[src/rtl/lns_pkg.sv]
// Shared LNS definitions: word widths, saturation limits, the lns_t result word and the encoder FSM states.
// LIN2LNS_ROUND_EN adds a guard iteration for round-half-up results.
package lns_pkg;

   localparam int unsigned LIN_W    = 16;
   localparam int unsigned LIN_FRAC = 8;
   localparam int unsigned LOG_W    = 11;
   localparam int unsigned LOG_FRAC = 7;
   localparam int unsigned POS_W    = 4;
   localparam int unsigned INT_W    = 5;
   localparam int unsigned CNT_W    = 4;
`ifdef LIN2LNS_ROUND_EN
   localparam int unsigned ITER_N   = LOG_FRAC + 1;
`else
   localparam int unsigned ITER_N   = LOG_FRAC;
`endif
   localparam int LOG_MAX = 1023;
   localparam int LOG_MIN = -1024;

   typedef struct packed {
      logic                    sign;
      logic                    zero;
      logic signed [LOG_W-1:0] log;
   } lns_t;

   typedef enum logic [1:0] {IDLE, NORM, ITER, DONE} state_t;

endpackage

[src/rtl/lns_lod.sv]
// Leading-one detector and normalizer: returns the MSB position, the 1.15 left-aligned mantissa and a zero flag.
module lns_lod
   import lns_pkg::*;
(
   input  logic [LIN_W-1:0] mag,
   output logic [POS_W-1:0] pos,
   output logic [LIN_W-1:0] mant,
   output logic             zero
);

   always_comb begin
      pos  = '0;
      zero = (mag == '0);
      for (int i = 0; i < LIN_W; i++) begin
         if (mag[i]) pos = POS_W'(i);
      end
      // A zero input is normalized to 1.0 so the squaring loop stays benign.
      if (zero) mant = {1'b1, (LIN_W-1)'(0)};
      else      mant = mag << (POS_W'(LIN_W-1) - pos);
   end

endmodule

[src/rtl/lin2lns_conv.sv]
// Sequential linear-to-LNS encoder: LOD for the integer log, then one fractional bit per cycle by mantissa squaring.
// LIN2LNS_ROUND_EN: one extra guard iteration and round-half-up with saturation (latency 10 instead of 9).
module lin2lns_conv
   import lns_pkg::*;
(
   input  logic             clk,
   input  logic             rst,
   input  logic             in_valid,
   output logic             in_ready,
   input  logic             in_sign,
   input  logic [LIN_W-1:0] in_mag,
   output logic             out_valid,
   input  logic             out_ready,
   output logic             out_sign,
   output logic             out_zero,
   output logic [LOG_W-1:0] out_log
);

   localparam logic signed [LOG_W+1:0] SAT_HI = (LOG_W+2)'(LOG_MAX);
   localparam logic signed [LOG_W+1:0] SAT_LO = (LOG_W+2)'(LOG_MIN);

   state_t                    state, state_n;
   logic                      accept, norm, iter, publish, done_ack;
   logic [LIN_W-1:0]          mag_q, m_q, m_next, lod_mant;
   logic [POS_W-1:0]          lod_pos;
   logic                      lod_zero;
   logic                      sign_q, zero_q, sq_bit;
   logic signed [INT_W-1:0]   int_q;
   logic [ITER_N-1:0]         frac_q;
   logic [CNT_W-1:0]          cnt_q;
   logic [2*LIN_W-1:0]        prod;
   logic signed [LOG_W+1:0]   res_base, res_wide;
   logic signed [LOG_W-1:0]   res_sat;
   lns_t                      res_q;

   lns_lod u_lod (
      .mag  (mag_q),
      .pos  (lod_pos),
      .mant (lod_mant),
      .zero (lod_zero)
   );

   // One squaring step: a product >= 2 yields a 1 bit and renormalizes by one position.
   always_comb begin
      prod   = (2*LIN_W)'(m_q) * (2*LIN_W)'(m_q);
      sq_bit = prod[2*LIN_W-1];
      m_next = sq_bit ? prod[2*LIN_W-1 -: LIN_W] : prod[2*LIN_W-2 -: LIN_W];
   end

   // Assemble int_part*128 + frac, optionally round on the guard bit, then saturate.
   always_comb begin
      res_base = $signed({{(LOG_W+2-INT_W-LOG_FRAC){int_q[INT_W-1]}}, int_q,
                          frac_q[ITER_N-1 -: LOG_FRAC]});
`ifdef LIN2LNS_ROUND_EN
      res_wide = res_base + $signed({{(LOG_W+1){1'b0}}, frac_q[0]});
`else
      res_wide = res_base;
`endif
      res_sat = LOG_W'(res_wide);
      if (res_wide > SAT_HI)      res_sat = LOG_W'(SAT_HI);
      else if (res_wide < SAT_LO) res_sat = LOG_W'(SAT_LO);
   end

   always_ff @(posedge clk) begin
      if (rst) state <= IDLE;
      else     state <= state_n;
   end

   always_comb begin
      state_n  = state;
      accept   = 1'b0;
      norm     = 1'b0;
      iter     = 1'b0;
      publish  = 1'b0;
      done_ack = 1'b0;
      case (state)
         IDLE: if (in_valid && in_ready) begin
            accept  = 1'b1;
            state_n = NORM;
         end
         NORM: begin
            norm    = 1'b1;
            state_n = ITER;
         end
         ITER: begin
            iter = 1'b1;
            if (cnt_q == CNT_W'(1)) state_n = DONE;
         end
         DONE: begin
            if (!out_valid) publish = 1'b1;
            else if (out_ready) begin
               done_ack = 1'b1;
               state_n  = IDLE;
            end
         end
         default: state_n = IDLE;
      endcase
   end

   always_ff @(posedge clk) begin
      if (rst) begin
         in_ready  <= 1'b1;
         out_valid <= 1'b0;
         res_q     <= '0;
         mag_q     <= '0;
         m_q       <= '0;
         sign_q    <= 1'b0;
         zero_q    <= 1'b0;
         int_q     <= '0;
         frac_q    <= '0;
         cnt_q     <= '0;
      end else begin
         in_ready <= (state_n == IDLE);
         if (accept) begin
            mag_q  <= in_mag;
            sign_q <= in_sign;
         end
         if (norm) begin
            m_q    <= lod_mant;
            zero_q <= lod_zero;
            int_q  <= lod_zero ? '0 : $signed(INT_W'(lod_pos) - INT_W'(LIN_FRAC));
            frac_q <= '0;
            cnt_q  <= CNT_W'(ITER_N);
         end
         if (iter) begin
            m_q    <= m_next;
            frac_q <= {frac_q[ITER_N-2:0], sq_bit};
            cnt_q  <= cnt_q - CNT_W'(1);
         end
         if (publish) begin
            out_valid  <= 1'b1;
            res_q.sign <= sign_q;
            res_q.zero <= zero_q;
            res_q.log  <= zero_q ? '0 : res_sat;
         end
         if (done_ack) out_valid <= 1'b0;
      end
   end

   assign out_sign = res_q.sign;
   assign out_zero = res_q.zero;
   assign out_log  = res_q.log;

endmodule

[config.mk]
export PLATFORM = ihp-sg13g2
export DESIGN_NAME = lin2lns_conv
export DESIGN_NICKNAME = d
export VERILOG_FILES = /design/src/rtl/lns_pkg.sv /design/src/rtl/lns_lod.sv /design/src/rtl/lin2lns_conv.sv
export SDC_FILE = /design/constraint.sdc
export NUM_CORES = 1
export LEC_CHECK = 0
export BUFFER_PORTS_ARGS = -buffer_cell sg13g2_buf_1
export CAP_MARGIN = 20
export CORE_MARGIN = 20
export CORE_UTILIZATION = 60
export CTS_CLUSTER_SIZE = 4
export DETAILED_ROUTE_END_ITERATION = 12
export PLACE_DENSITY = 0.76
export SLEW_MARGIN = 10
export SYNTH_ARGS = -nofsm -noshare
export SYNTH_HDL_FRONTEND = slang
export SYNTH_SLANG_ARGS = --single-unit
[constraint.sdc]
create_clock -name clk -period 4.4 [get_ports clk]
set_input_delay 0.88 -clock clk [delete_from_list [all_inputs] [get_ports clk]]
set_output_delay 0.88 -clock clk [all_outputs]
set_load 0.05 [all_outputs]
[ihp-sg13g2_excerpts/config.mk]
# From ihp-sg13g2/config.mk (excerpt)
# The design's config.mk overrides what is set with ?=.
export DONT_USE_CELLS += \
sg13g2_lgcp_1 \
sg13g2_sighold \
sg13g2_slgcp_1 \
sg13g2_dfrbp_2
export MIN_ROUTING_LAYER    ?= Metal2
export MAX_ROUTING_LAYER    ?= Metal5
[ihp-sg13g2_excerpts/tech.lef]
# From ihp-sg13g2/lef/sg13g2_tech.lef (excerpt)
LAYER Metal2
  TYPE ROUTING ;
  DIRECTION VERTICAL ;
  PITCH 0.48 ;
  WIDTH 0.20 ;
END Metal2
LAYER Metal3
  TYPE ROUTING ;
  DIRECTION HORIZONTAL ;
  PITCH 0.42 ;
  WIDTH 0.20 ;
END Metal3
LAYER Metal4
  TYPE ROUTING ;
  DIRECTION VERTICAL ;
  PITCH 0.48 ;
  WIDTH 0.20 ;
END Metal4
LAYER Metal5
  TYPE ROUTING ;
  DIRECTION HORIZONTAL ;
  PITCH 0.42 ;
  WIDTH 0.20 ;
END Metal5
# From ihp-sg13g2/lef/sg13g2_stdcell.lef (excerpt)
SITE CoreSite
  CLASS CORE ;
  SIZE 0.48 BY 3.78 ;
END CoreSite
[ihp-sg13g2_excerpts/setRC.tcl]
# From ihp-sg13g2/setRC.tcl (excerpt)
# kohm/um and pF/um, for estimates until the routed wires are extracted.
set_layer_rc -layer Metal2 -resistance 2.53519E-03 -capacitance 1.69121E-04
set_layer_rc -layer Metal3 -resistance 1.54329E-03 -capacitance 1.82832E-04
set_layer_rc -layer Metal4 -resistance 6.31424E-04 -capacitance 1.66454E-04
set_layer_rc -layer Metal5 -resistance 6.84051E-04 -capacitance 8.57431E-05
set_wire_rc -signal -resistance 2.07259E-03 -capacitance 1.73072E-04
set_wire_rc -clock -resistance 2.48603E-03 -capacitance 1.44812E-04
[ihp-sg13g2_excerpts/cells.lib]
/* An excerpt, not the whole library; the values are those that the flow read. Cells: for some kinds
   of gate, the type with the most instances after synthesis of run 1. It also covers part of the
   worst setup path after layout of run 1. Delay tables are given for some arcs of that path, cut to
   the rows and columns near its slews and loads. Where several tables fit an arc's edges, the
   slowest sets its delay; tables that set no delay on this path are left out. The other tables are
   samples, cut to their first index points. Other cells, attributes and tables are omitted. */
/* ihp-sg13g2/lib/sg13g2_stdcell_typ_1p20V_25C.lib */
library (sg13g2_stdcell_typ_1p20V_25C) {
  delay_model : table_lookup;
  capacitive_load_unit (1,pf);
  leakage_power_unit : "1pW";
  time_unit : "1ns";
  voltage_unit : "1V";
  nom_temperature : 25;
  nom_voltage : 1.2;
  operating_conditions (sg13g2_stdcell_typ_1p20V_25C) {
    process : 1;
    temperature : 25;
    voltage : 1.2;
  }
  power_lut_template (POWER_7x7ds1) {
    variable_1 : input_transition_time;
    variable_2 : total_output_net_capacitance;
  }
  lu_table_template (TIMING_DELAY_7x7ds1) {
    variable_1 : input_net_transition;
    variable_2 : total_output_net_capacitance;
  }
  cell (sg13g2_a221oi_1) {
    area : 14.5152;
    pin (Y) {
      direction : "output";
      function : "!((A1*A2)+(B1*B2)+C1)";
      max_capacitance : 0.3;
      timing () {
        related_pin : "B2";
        timing_sense : negative_unate;
        timing_type : combinational;
        when : "(A1 * !A2 * B1 * !C1)";
        cell_rise (TIMING_DELAY_7x7ds1) {
          index_1 ("0.0186, 0.0966");
          index_2 ("0.001, 0.0234");
          values ( \
            "0.107336, 0.3069", \
            "0.136267, 0.33759" \
          );
        }
      }
    }
    pin (A1) {
      direction : "input";
      capacitance : 0.00296655;
      rise_capacitance : 0.00294125;
      fall_capacitance : 0.00299185;
    }
    pin (A2) {
      direction : "input";
      capacitance : 0.00300247;
      rise_capacitance : 0.00305076;
      fall_capacitance : 0.00295419;
    }
    pin (B1) {
      direction : "input";
      capacitance : 0.00292453;
      rise_capacitance : 0.00291621;
      fall_capacitance : 0.00293285;
    }
    pin (B2) {
      direction : "input";
      capacitance : 0.00302059;
      rise_capacitance : 0.00308525;
      fall_capacitance : 0.00295594;
    }
    pin (C1) {
      direction : "input";
      capacitance : 0.0028559;
      rise_capacitance : 0.00293337;
      fall_capacitance : 0.00277843;
    }
  }
  cell (sg13g2_and2_1) {
    area : 9.072;
    pin (X) {
      direction : "output";
      function : "(A*B)";
      max_capacitance : 0.3;
      timing () {
        related_pin : "B";
        timing_sense : positive_unate;
        timing_type : combinational;
        cell_rise (TIMING_DELAY_7x7ds1) {
          index_1 ("0.0186, 0.0966");
          index_2 ("0.001, 0.0234");
          values ( \
            "0.0708644, 0.139707", \
            "0.101782, 0.171414" \
          );
        }
      }
    }
    pin (A) {
      direction : "input";
      capacitance : 0.00254256;
      rise_capacitance : 0.00254437;
      fall_capacitance : 0.00254074;
    }
    pin (B) {
      direction : "input";
      capacitance : 0.00253612;
      rise_capacitance : 0.0025895;
      fall_capacitance : 0.00248274;
    }
  }
  cell (sg13g2_buf_1) {
    area : 7.2576;
    pin (X) {
      direction : "output";
      function : "A";
      max_capacitance : 0.3;
      timing () {
        related_pin : "A";
        timing_sense : positive_unate;
        timing_type : combinational;
        cell_rise (TIMING_DELAY_7x7ds1) {
          index_1 ("0.0966, 0.174");
          index_2 ("0.001, 0.0234, 0.039, 0.0648");
          values ( \
            "0.0829743, 0.149228, 0.192875, 0.26469", \
            "0.103788, 0.170779, 0.214343, 0.286279" \
          );
        }
      }
    }
    pin (A) {
      direction : "input";
      capacitance : 0.00226339;
      rise_capacitance : 0.00229273;
      fall_capacitance : 0.00223405;
    }
  }
  cell (sg13g2_dfrbpq_1) {
    area : 48.9888;
    pin (Q) {
      direction : "output";
      function : "IQ";
      max_capacitance : 0.3;
      timing () {
        related_pin : "CLK";
        timing_sense : non_unate;
        timing_type : rising_edge;
        cell_rise (TIMING_DELAY_7x7ds1) {
          index_1 ("0.0186, 0.0966, 0.174");
          index_2 ("0.039, 0.0648");
          values ( \
            "0.264872, 0.336742", \
            "0.303134, 0.374646", \
            "0.328671, 0.400172" \
          );
        }
      }
    }
    pin (CLK) {
      direction : "input";
      capacitance : 0.00276968;
      rise_capacitance : 0.00296935;
      fall_capacitance : 0.00253673;
    }
    pin (D) {
      direction : "input";
      capacitance : 0.00141962;
      rise_capacitance : 0.00140953;
      fall_capacitance : 0.00142972;
    }
    pin (RESET_B) {
      direction : "input";
      capacitance : 0.00508666;
      rise_capacitance : 0.00509659;
      fall_capacitance : 0.00507838;
    }
    ff (IQ,IQN) {
      clear : "RESET_B'";
      clocked_on : "CLK";
      next_state : "D";
    }
  }
  cell (sg13g2_nand2_1) {
    area : 7.2576;
    cell_leakage_power : 81.2456;
    pin (Y) {
      direction : "output";
      function : "!(A*B)";
      max_capacitance : 0.3;
    }
    pin (A) {
      direction : "input";
      capacitance : 0.00288593;
      rise_capacitance : 0.00292764;
      fall_capacitance : 0.00284422;
    }
    pin (B) {
      direction : "input";
      capacitance : 0.00297812;
      rise_capacitance : 0.00309603;
      fall_capacitance : 0.0028602;
    }
  }
  cell (sg13g2_o21ai_1) {
    area : 9.072;
    cell_leakage_power : 126.64;
    pin (Y) {
      direction : "output";
      function : "!((A1+A2)*B1)";
      max_capacitance : 0.3;
    }
    pin (A1) {
      direction : "input";
      capacitance : 0.00337155;
      rise_capacitance : 0.00346418;
      fall_capacitance : 0.00327892;
    }
    pin (A2) {
      direction : "input";
      capacitance : 0.0033406;
      rise_capacitance : 0.00352754;
      fall_capacitance : 0.00315366;
    }
    pin (B1) {
      direction : "input";
      capacitance : 0.00320963;
      rise_capacitance : 0.00329962;
      fall_capacitance : 0.00311964;
    }
  }
  cell (sg13g2_or3_1) {
    area : 12.7008;
    pin (X) {
      direction : "output";
      function : "(A+B+C)";
      max_capacitance : 0.3;
      timing () {
        related_pin : "C";
        timing_sense : positive_unate;
        timing_type : combinational;
        cell_rise (TIMING_DELAY_7x7ds1) {
          index_1 ("0.0966, 0.174, 0.3294");
          index_2 ("0.001, 0.0234");
          values ( \
            "0.0926472, 0.159668", \
            "0.11542, 0.183625", \
            "0.147481, 0.219189" \
          );
        }
      }
    }
    pin (A) {
      direction : "input";
      capacitance : 0.00259423;
      rise_capacitance : 0.00260481;
      fall_capacitance : 0.00258366;
    }
    pin (B) {
      direction : "input";
      capacitance : 0.00252763;
      rise_capacitance : 0.00256438;
      fall_capacitance : 0.00249088;
    }
    pin (C) {
      direction : "input";
      capacitance : 0.00240308;
      rise_capacitance : 0.00249939;
      fall_capacitance : 0.00230678;
    }
  }
  cell (sg13g2_xnor2_1) {
    area : 14.5152;
    cell_leakage_power : 194.767;
    pin (Y) {
      direction : "output";
      function : "!(A^B)";
      max_capacitance : 0.3;
      internal_power () {
        related_pin : "B";
        rise_power (POWER_7x7ds1) {
          index_1 ("0.0186, 0.0966, 0.174");
          index_2 ("0.001, 0.0234");
          values ( \
            "0.00795466, 0.0079216", \
            "0.00761747, 0.00777512", \
            "0.00762305, 0.00778906" \
          );
        }
      }
    }
    pin (A) {
      direction : "input";
      capacitance : 0.00562179;
      rise_capacitance : 0.00565498;
      fall_capacitance : 0.0055886;
    }
    pin (B) {
      direction : "input";
      capacitance : 0.00508831;
      rise_capacitance : 0.00510961;
      fall_capacitance : 0.00506701;
    }
  }
  cell (sg13g2_xor2_1) {
    area : 14.5152;
    pin (X) {
      direction : "output";
      function : "(A^B)";
      max_capacitance : 0.3;
      timing () {
        related_pin : "A";
        timing_sense : positive_unate;
        timing_type : combinational;
        when : "!B";
        cell_rise (TIMING_DELAY_7x7ds1) {
          index_1 ("0.0966, 0.174, 0.3294");
          index_2 ("0.001, 0.0234");
          values ( \
            "0.108702, 0.241829", \
            "0.133612, 0.266107", \
            "0.170334, 0.302101" \
          );
        }
      }
    }
    pin (A) {
      direction : "input";
      capacitance : 0.00574527;
      rise_capacitance : 0.00581365;
      fall_capacitance : 0.00567688;
    }
    pin (B) {
      direction : "input";
      capacitance : 0.00513561;
      rise_capacitance : 0.00521677;
      fall_capacitance : 0.00505445;
    }
  }
}
---- Use of the excerpt's cells after synthesis of run 1 ----
instances and area
  library cell      number  area of all instances (µm²)
  nand2_1           307     2,228.1
  o21ai_1           220     1,995.8
  xnor2_1           209     3,033.7
  buf_1             154     1,117.7
  xor2_1            88      1,277.3
  dfrbpq_1          66      3,233.3
  and2_1            63      571.5
  a221oi_1          44      638.7
  or3_1             20      254.0
  other types (32)  1,163   12,737.9
  all cells         2,334   27,088.0

---- Slew, load and delay along the final worst setup path of run 1 ----
Loads are pin plus wire capacitance. Wire resistance can move a delay away from a plain table lookup.
start of the path
  path type ............................... register to register
  launch clock arrival .................... 0.2851 ns
arcs
  library cell    pins    edges       wire delay to the input (ns)  input transition (ns)  load (pF)  arc delay (ns)
  dfrbpq_1        CLK->Q  rise->rise  0.0000                        0.0274                 0.0415     0.2753
  buf_1           A->X    rise->rise  0.0011                        0.1732                 0.0287     0.1853
  buf_1           A->X    rise->rise  0.0002                        0.1235                 0.0216     0.1512
  and2_1          B->X    rise->rise  0.0003                        0.0962                 0.0170     0.1511
  a22oi_1         B2->Y   rise->fall  0.0002                        0.0812                 0.0074     0.0853
  a21o_1          A1->X   fall->fall  0.0001                        0.1218                 0.0177     0.1766
  nand2_1         B->Y    fall->rise  0.0002                        0.0723                 0.0064     0.0624
  xnor2_1         A->Y    rise->rise  0.0001                        0.0476                 0.0113     0.1259
  a21o_1          A1->X   rise->rise  0.0001                        0.1253                 0.0217     0.1919
  xor2_1          A->X    rise->rise  0.0001                        0.1001                 0.0168     0.2034
  nand3_1         B->Y    rise->fall  0.0001                        0.1644                 0.0205     0.2302
  buf_1           A->X    fall->fall  0.0002                        0.1989                 0.0077     0.1274
  [4 not listed]  --      --          --                            --                     --         --
  nand2_2         A->Y    rise->fall  0.0018                        0.0566                 0.0191     0.0816
  a21o_1          A1->X   fall->fall  0.0001                        0.0839                 0.0037     0.1248
  a22oi_1         A2->Y   fall->rise  0.0000                        0.0294                 0.0088     0.1110
  nand4_1         D->Y    rise->fall  0.0001                        0.1095                 0.0032     0.1296
  a21o_1          A2->X   fall->fall  0.0000                        0.0865                 0.0153     0.1692
  a221oi_1        B2->Y   fall->rise  0.0002                        0.0633                 0.0031     0.1428
  or3_1           C->X    rise->rise  0.0000                        0.1112                 0.0158     0.1412
  a21oi_1         B1->Y   rise->fall  0.0002                        0.0733                 0.0065     0.0544
  nor4_2          A->Y    fall->rise  0.0000                        0.0590                 0.0119     0.1896
  xnor2_1         A->Y    rise->rise  0.0001                        0.1586                 0.0078     0.1422
  nand2_1         B->Y    rise->fall  0.0001                        0.1134                 0.0041     0.0778
  a221oi_1        B2->Y   fall->rise  0.0000                        0.0447                 0.0074     0.1745
at the end point
  data arrival time ....................... 4.3328 ns
  data required time ...................... 4.5292 ns
  slack ................................... 0.1964 ns

==> results of run 1 <==
power by group:
| part | internal (mW) | switching [mW] |
|---|---|---|
| clock | 0.552 | 0.226 |
| sequential | 0.876 | 0.0467 |
| combinational | 0.329 | 0.527 |
area by class of cell:
| type | instances | area [sq um] | share of cell area [%] |
|---|---|---|---|
| Multi-Input combinational cell | 1932 | 20200 | 73.2 |
| Sequential cell | 66 | 3240 | 11.7 |
| Timing Repair Buffer | 324 | 2530 | 9.14 |
| Clock buffer | 17 | 749 | 2.71 |
| Tie cell | 66 | 479 | 1.73 |
| Inverter | 63 | 345 | 1.25 |
| Clock inverter | 14 | 76.2 | 0.276 |
kinds of logic (layout without fill, tap and decap cells):
family / count (synthesis) / count (layout) / share of synthesized area, %
AO/OA/AOI/OAI: 593 / 593 / 22.3
XOR/XNOR: 297 / 297 / 15.9
buffers and inverters: 335 / 418 / 13.7
flip-flops: 66 / 66 / 11.9
multiplexers: 70 / 70 / 4.76
other: 1 / 66 / 0.0268
AND/OR/NAND/NOR: 972 / 972 / 31.4
timing repair:
action / 4_1_cts / 5_1_grt
resized for setup: 0 / 53
cloned: 0 / 0
hold buffers: 0 / 0
pin swaps: 1 / 68
setup buffers: 3 / 98
endpoints found under the setup margin: 1 / 16
path summary, 6_finish.rpt:
check / end
setup / recovery: m_q[10]
hold / removal: out_log[6]
setup reg to reg: m_q[10]
hold reg to reg: out_log[6]
routing by layer:
| metal | vias up | part of all wire (%) |
|---|---|---|
| Metal1 | 8190 | - |
| Metal4 | 13 | 7.2 |
| Metal3 | 743 | 42 |
| Metal5 | - | 0.11 |
| Metal2 | 7473 | 51 |
worst max-delay path, delay by kind of cell (launching register included):
family                    cells  cell delay, ns
and+or+nand+nor               9            1.15
xor gates and xnor gates      4            0.58
buffers and inverters         4            0.62
DFF                           1            0.28
AOI/OAI and AO/OA            10            1.41
layout by cell type, fill, tap and decap left out, types with 3 or more instances in the layout:
| cell type | synthesis | layout |
|---|---|---|
| nor3_1 | 57 | 57 |
| nor2b_2 | 1 | 3 |
| and4_1 | 14 | 12 |
| and2_1 | 63 | 61 |
| or3_1 | 20 | 20 |
| nor3_2 | 3 | 3 |
| xor2_1 | 88 | 88 |
| buf_8 | 29 | 3 |
| a22oi_1 | 74 | 74 |
| nor4_1 | 21 | 19 |
| nor2b_1 | 35 | 33 |
| dfrbpq_2 | 0 | 4 |
| and3_1 | 30 | 30 |
| buf_16 | 17 | 16 |
| a21o_1 | 63 | 63 |
| nand4_1 | 41 | 41 |
| xnor2_1 | 209 | 209 |
| inv_1 | 62 | 76 |
| buf_4 | 26 | 6 |
| nor4_2 | 3 | 5 |
| a21oi_1 | 182 | 179 |
| a21oi_2 | 9 | 12 |
| nand2_2 | 14 | 20 |
| mux2_1 | 69 | 69 |
| buf_1 | 154 | 261 |
| nand3_1 | 73 | 73 |
| or2_1 | 37 | 37 |
| nor2_1 | 177 | 174 |
| tiehi | 1 | 66 |
| buf_2 | 46 | 55 |
| a221oi_1 | 44 | 44 |
| nand3b_1 | 21 | 21 |
| o21ai_1 | 220 | 220 |
| nand2b_1 | 47 | 47 |
| dfrbpq_1 | 66 | 62 |
| nand2_1 | 307 | 301 |
| nor2_2 | 5 | 8 |
state kept, by name (all words and copies together) (netlist names):
register   flops
cnt_q          4
out_valid      1
sign_q         1
m_q           16
int_q          4
frac_q         7
zero_q         1
out_log       11
out_zero       1
mag_q         16
state          2
in_ready       1
out_sign       1
metrics by stage:
stage,instances,utilization (%)
after global placement,2350,58.6
after detailed placement,2350,58.6
final,2482,62.7
after global routing,2482,62.7
after CTS,2384,60.6
after floorplan,2399,-
==> impl_metrics.json, run 1 <==
{
  "status": "finished, violations left",
  "violations": "max-fanout violations",
  "yosysUniqueCellTypes": 41,
  "synth.avg_cell_area_sq_um": 11.6,
  "metal3_usage_pct": 16.8,
  "setup_slack_ns": 0.196,
  "track_usage_pct": 11.1,
  "p_leak_nw": 1140,
  "overflow": 0,
  "cp-end-kind": "register",
  "hold_viol": 0,
  "dp_hpwl_um": 45700,
  "hold_path_class": "reg2reg",
  "wl_metal4_um": 4100,
  "antenna_cells": 0,
  "min_from": "out_log[6]",
  "fin_setup_tns_ns": 0,
  "ff2ff_path_depth": 27,
  "metal2_usage_pct": 28.2,
  "die_w_um": 252,
  "first_pass_iters": 5,
  "vdd_drop_max_v": 0.00621,
  "slew_viol_final": 0,
  "wirelength_um": 57000,
  "power_mw": 2.56,
  "netlist.area_leader.share_pct": 11.9,
  "place_congestion": 0.514,
  "synthCells": 2334,
  "drv_cap": 0,
  "first_global_vias": 15000,
  "max_slew.worst_pin.slew_ns": 0.427,
  "busiest_layer": "Metal2",
  "cts_buffers": 17,
  "rows": 55,
  "fmax_mhz": 238,
  "htree_levels": 4,
  "portBuffers": 35,
  "fill_cells": 2511,
  "cts_tree": "built",
  "dieHeight_um": 252,
  "timing.rr.start": "m_q[5]",
  "crit_type": "reg2reg",
  "wire_per_inst_um": 23.0,
  "place_ws_ns": -0.0204,
  "synth_most_common_cell": "nand2_1",
  "coreArea_sq_um": 44100,
  "avgViaCountPerCell": 6.62,
  "cp.arrival_ns": 4.33,
  "setup_viol": 0,
  "drtAntennaViolNets": 0,
  "drt_iter0_markers": 1215,
  "area.growth.synth_to_final_pct": 2.03,
  "crit_start": "m_q[5]",
  "start_util_pct": 61.4,
  "clk_latency_ns": 0.29,
  "yosysTopAreaCell": "dfrbpq_1",
  "drv_fanout": 1,
  "yosysWarnings": 1,
  "power_density_nw_per_um2": 92.5,
  "dr_wl_metal3_um": 23800,
  "relSlewSlack_pct": 83.0,
  "rsz0062_at_grt": "yes",
  "ys_ff_latch": 66,
  "place_area_sq_um": 25900,
  "worst_path_max_delay_cell": "dfrbpq_1",
  "nWellTaps": 0,
  "period_minus_slack_ns": 4.20,
  "cts.sinks": 66,
  "stdcell_area_sq_um": 27600,
  "synthTopCellsByCount": "nand2_1 (307), o21ai_1 (220), xnor2_1 (209), a21oi_1 (182), nor2_1 (177)",
  "ff2ff_setup_slack_ns": 0.20,
  "cts_buffer_depth": 2,
  "slowest_delay_ns": 0.28,
  "root_buffer": "buf_8",
  "grt_max_degree": 17,
  "antenna_found_initial": 0,
  "synthTopCellsByArea": "dfrbpq_1 (12%), xnor2_1 (11%), nand2_1 (8.2%)",
  "skew_ns": 0.00781,
  "cp_common_cell": "a21o_1",
  "ys_seq_area_share_pct": 11.9,
  "metal2Wirelength_um": 29000,
  "die_area_sq_um": 63800,
  "crit_path_start_kind": "register",
  "synth_ff_type": "dfrbpq_1",
  "drive_above_1_share_pct": 5.72,
  "grt_pass1_wl_um": 89300,
  "whs_path_depth": 2,
  "nets": 2491,
  "timing.hold.ws_ns": 0.292,
  "syn_area_sq_um": 27100,
  "use_metal4_pct": 0.427,
  "finalCritPeriodShare_pct": 95.5,
  "crit_fanout": 7,
  "route.detailed.drc": 0,
  "worst_ep_required_time_ns": 4.53,
  "clk_pin_slew_ns": 0.03,
  "ios": 36,
  "routed-via-count": 16400
}
Power figures use the tool's default switching activity.
==> run 2, diff against run 1 <==
--- a/config.mk
+++ b/config.mk
@@ -7,6 +7,7 @@
 export LEC_CHECK = 0
 export BUFFER_PORTS_ARGS = -buffer_cell sg13g2_buf_1
 export CAP_MARGIN = 20
+export CORE_ASPECT_RATIO = 2
 export CORE_MARGIN = 20
 export CORE_UTILIZATION = 60
 export CTS_CLUSTER_SIZE = 4
==> run 2 against run 1 <==
The run still ends with max-fanout violations unresolved. Combinational power increased by 3.2%. First-iteration DRC count rose by 36%. Critical path depth is 2 lower. Critical endpoint is now m_q[1]. Largest cell class unchanged. Highest routed layer unchanged.
==> impl_metrics.json, run 2 (synthesized netlist as in run 1, its figures left out) <==
{
  "timing.rr.start": "m_q[2]",
  "place_congestion": 0.567,
  "fin_setup_tns_ns": 0,
  "ff2ff_setup_slack_ns": 0.22,
  "violations": "max-fanout violations",
  "power_frac_comb_pct": 34.0,
  "ff2ff_path_depth": 25,
  "cts_buffer_depth": 2,
  "final_core_util_pct": 63.9,
  "routed-via-count": 17400,
  "relSlewSlack_pct": 85.0,
  "overflow": 0,
  "antenna_found_initial": 0,
  "rsz0062_at_grt": "yes",
  "worst_ep_required_time_ns": 4.48,
  "drv_fanout": 1,
  "crit_fanout": 8,
  "slowest_delay_ns": 0.26,
  "power_density_nw_per_um2": 92.1,
  "stdcell_count": 2551,
  "layout_common_cells": "buf_1 (321), nand2_1 (304), o21ai_1 (220)",
  "cp_num_buf_inv": 4,
  "antenna_cells": 0,
  "grt_max_degree": 17,
  "drtAntennaViolNets": 0,
  "timing.hold.ws_ns": 0.288,
  "vdd_drop_max_v": 0.00337,
  "grt_pass1_wl_um": 94500,
  "finalCritPeriodShare_pct": 94.9,
  "die_w_um": 190,
  "clk_latency_ns": 0.21,
  "setup_slack_ns": 0.223,
  "cts.sinks": 66,
  "pwr-share-seq_pct": 35.4,
  "power_frac_clock_pct": 30.6,
  "start_util_pct": 61.4,
  "root_buffer": "buf_16",
  "route.detailed.drc": 0,
  "placed_cells": 2397,
  "hold_path_class": "reg2reg",
  "place_ws_ns": 0.0246,
  "power_mw": 2.60,
  "area.growth.synth_to_final_pct": 4.21,
  "place_area_sq_um": 26300,
  "crit_path_start_kind": "register",
  "wire_per_inst_um": 24.6,
  "dp_hpwl_um": 51400,
  "hold_viol": 0,
  "nWellTaps": 0,
  "crit_type": "reg2reg",
  "first_global_vias": 14500,
  "rows": 78,
  "worst_path_max_delay_cell": "dfrbpq_1",
  "cp.arrival_ns": 4.26,
  "fmax_mhz": 239,
  "cp.depth": 25,
  "track_usage_pct": 12.2,
  "netSwitchingFraction_pct": 31.3,
  "final_common_cell": "buf_1",
  "max_slew.worst_pin.slew_ns": 0.377,
  "die_area_sq_um": 64800,
  "crit_family": "compound AO/OA/AOI/OAI gates",
  "cp_common_cell": "xor2_1",
  "drv_cap": 0,
  "cts_buffers": 17,
  "setup_viol": 0,
  "crit_start": "m_q[2]",
  "slew_viol_final": 0,
  "skew_ns": 0.00539,
  "first_pass_iters": 5,
  "power.switching_mw": 0.814,
  "reg2reg_to": "m_q[1]",
  "drt_iter0_markers": 1654,
  "portBuffers": 35,
  "p_int_mw": 1.78,
  "status": "finished, violations left",
  "clk_pin_slew_ns": 0.02,
  "cp-end-kind": "register",
  "drive_above_1_share_pct": 5.80,
  "dieHeight_um": 341,
  "nets": 2560,
  "coreArea_sq_um": 44200,
  "cts_tree": "built",
  "stdcell_area_sq_um": 28200,
  "endpoint": "m_q[1]",
  "avgViaCountPerCell": 6.82,
  "p_leak_nw": 1100,
  "wirelength_um": 62800,
  "period_minus_slack_ns": 4.18,
  "ios": 36,
  "htree_levels": 4,
  "whs_path_depth": 2
}
## run 2: layout make-up
cell class,instances,area (sq um)
Multi-Input combinational cell,1932,20200
Fill cell,2542,15900
Sequential cell,66,3240
Timing Repair Buffer,393,3090
Clock buffer,17,771
Tie cell,66,479
Inverter,63,345
Clock inverter,14,76.2
## run 2: tightest hold or removal path, stage by stage (launching register included)
cell      delay, ns
dfrbpq_1       0.17
nand2_1        0.03
a21oi_1        0.05
## run 2: how the worst min path moves through the flow
| stage | startpoint | to | slack [ns] |
|---|---|---|---|
| after floorplan | sign_q | out_sign | 0.27 |
| after detailed placement | out_log[5] | out_log[5] | 0.29 |
| final | out_log[5] | out_log[5] | 0.29 |
| after global routing | out_log[6] | out_log[6] | 0.31 |
| after global placement | out_log[0] | out_log[0] | 0.28 |
| after CTS | out_log[5] | out_log[5] | 0.29 |
## run 2: power groups by stage
stage	combinational [mW]	clock (mW)	sequential, mW
6_report	0.883	0.795	0.921
5_1_grt	0.962	0.829	0.926
4_1_cts	0.839	0.801	0.919
3_5_place_dp	0.833	0	0.925
3_3_place_gp	0.815	0	0.923
2_1_floorplan	0.758	0	0.895
## run 2: repair_timing
action / in CTS / in global routing
gates resized for setup: 0 / 46
endpoints found under the setup margin: 0 / 16
endpoints found under the hold margin: 0 / 0
setup buffers: 0 / 123
hold buffers: 0 / 0
## run 2: routing by layer
metal   GRT usage (%)  wire length, um  vias up
Metal5              0               84        -
Metal4           2.56            10500       14
Metal3           12.7            18900     1273
Metal2           36.7            33300     7738
Metal1              -                -     8362
==> run 3, diff against run 2 <==
--- a/config.mk
+++ b/config.mk
@@ -5,14 +5,13 @@
 export SDC_FILE = /design/constraint.sdc
 export NUM_CORES = 1
 export LEC_CHECK = 0
-export BUFFER_PORTS_ARGS = -buffer_cell sg13g2_buf_1
-export CAP_MARGIN = 20
 export CORE_ASPECT_RATIO = 2
 export CORE_MARGIN = 20
 export CORE_UTILIZATION = 60
 export CTS_CLUSTER_SIZE = 4
 export DETAILED_ROUTE_END_ITERATION = 12
-export PLACE_DENSITY = 0.76
+export DONT_BUFFER_PORTS = 1
+export PLACE_DENSITY = 0.75
 export SLEW_MARGIN = 10
 export SYNTH_ARGS = -nofsm -noshare
 export SYNTH_HDL_FRONTEND = slang
==> run 3 against run 2 <==
The flow still finishes with violations (max-fanout violations). Count of clock-buffer cells in the layout stayed put. Non-clock buffer count is 19 lower. Clock skew is 0.0032 ns higher. Maximum frequency is 2.1% lower. Critical endpoint is now m_q[13]. Highest routed layer unchanged.
==> impl_metrics.json, run 3 (synthesized netlist as in run 1, its figures left out) <==
{
  "root_buffer": "buf_16",
  "drtAntennaViolNets": 0,
  "power_mw": 2.60,
  "placed_cells": 2354,
  "relSlewSlack_pct": 83.8,
  "dp_hpwl_um": 50900,
  "timing.rr.start": "m_q[12]",
  "drv_fanout": 1,
  "max_slew.worst_pin.slew_ns": 0.406,
  "nWellTaps": 0,
  "avgViaCountPerCell": 6.80,
  "reg2reg_to": "m_q[13]",
  "slowest_delay_ns": 0.33,
  "status": "finished, violations left",
  "setup_viol": 0,
  "finalCritPeriodShare_pct": 97.0,
  "drive_above_1_share_pct": 6.87,
  "ff2ff_setup_slack_ns": 0.13,
  "drv_cap": 0,
  "portBuffers": 0,
  "worst_ep_required_time_ns": 4.49,
  "wl_metal4_um": 10400,
  "hold_viol": 0,
  "cts_buffer_depth": 2,
  "cp-end-kind": "register",
  "overflow": 0,
  "coreArea_sq_um": 44200,
  "cts_buffers": 17,
  "cp.arrival_ns": 4.35,
  "antenna_found_initial": 0,
  "violations": "max-fanout violations",
  "drt_iter0_markers": 1568,
  "wire_per_inst_um": 24.8,
  "dieHeight_um": 341,
  "area.growth.synth_to_final_pct": 4.01,
  "rows": 78,
  "dr_wl_metal3_um": 19200,
  "die_w_um": 190,
  "cts.sinks": 66,
  "wirelength_um": 62900,
  "vdd_drop_max_v": 0.00220,
  "crit_fanout": 7,
  "skew_ns": 0.00855,
  "power_density_nw_per_um2": 92.1,
  "antenna_cells": 0,
  "grt_pass1_wl_um": 94600,
  "die_area_sq_um": 64800,
  "cp_common_cell": "buf_1",
  "min_from": "frac_q[6]",
  "fmax_mhz": 234,
  "hold_path_class": "reg2reg",
  "ios": 36,
  "crit_type": "reg2reg",
  "final_common_cell": "nand2_1",
  "first_global_vias": 14600,
  "period_minus_slack_ns": 4.27,
  "routed-via-count": 17200,
  "place_congestion": 0.582,
  "grt_max_degree": 67,
  "metal2Wirelength_um": 33200,
  "first_pass_iters": 5,
  "whs_path_depth": 2,
  "layout_common_cells": "nand2_1 (295), buf_1 (293), o21ai_1 (220)",
  "clk_latency_ns": 0.22,
  "htree_levels": 4,
  "clk_pin_slew_ns": 0.02,
  "stdcell_count": 2532,
  "track_usage_pct": 12.2,
  "ff2ff_path_depth": 28,
  "cts_tree": "built",
  "p_leak_nw": 1100,
  "worst_path_max_delay_cell": "dfrbpq_1",
  "start_util_pct": 61.4,
  "nets": 2541,
  "slew_viol_final": 0,
  "hold_end": "out_log[6]",
  "route.detailed.drc": 0,
  "crit_path_start_kind": "register"
}
## run 3: stage by stage
stage / instance area, sq um / setup slack [ns] / TNS [ns] / utilization [%] / hold WS (ns)
final: 28200 / 0.133 / 0 / 63.8 / 0.306
after global routing: 28200 / -0.0719 / -0.267 / 63.8 / 0.304
after CTS: 26800 / 0.0292 / 0 / 60.7 / 0.305
after detailed placement: 25900 / 0.0302 / 0 / 58.7 / 0.300
after global placement: 25900 / 0.169 / 0 / 58.7 / 0.293
after floorplan: 27600 / 0.817 / 0 / - / 0.273
## run 3: routing by layer
layer	track usage (%)	up-vias	part of all wire, %
Metal1	-	8303	-
Metal2	35.6	7737	53
Metal3	13.0	1166	31
Metal4	3.22	11	16
Metal5	0	-	0.089
## run 3: worst max-delay path: cells and delay by family (launching register included)
kind                   cells  cell delay (ns)
AO/OA/AOI/OAI              6             0.84
multiplexers               2             0.26
AND/OR/NAND/NOR            8             1.08
XOR/XNOR                   6             0.90
buffers and inverters      6             0.75
flip-flops                 1             0.33
## run 3: worst max-delay path by stage
stage               startpoint  endpoint  slack (ns)  cells past startpoint
finish                 m_q[12]   m_q[13]        0.13                     28
global route            m_q[7]   m_q[10]       -0.07                     30
CTS                     m_q[2]   m_q[10]        0.03                     26
detailed placement      m_q[4]   m_q[10]        0.03                     24
global placement        m_q[9]   m_q[13]        0.17                     25
floorplan               m_q[3]   m_q[10]        0.82                     28
## run 3: final cells by class
class	instances	area, sq um
inverter	63	350
timing repair buffer	374	2980
tie	66	479
clock inverter	14	76.2
clock buffer	17	771
sequential	66	3250
multi-input combinational	1932	20300
fill	2520	16000
## run 3: report_power, final
part	internal [mW]	switching [mW]
clock	0.566	0.225
sequential	0.878	0.0534
combinational	0.339	0.534
## run 3: repair_timing
action	4_1_cts	5_1_grt
resized for setup	0	63
hold buffers	0	0
setup endpoints to repair	1	16
pin swaps	1	84
setup buffers	2	145
endpoints found under the hold margin	0	0
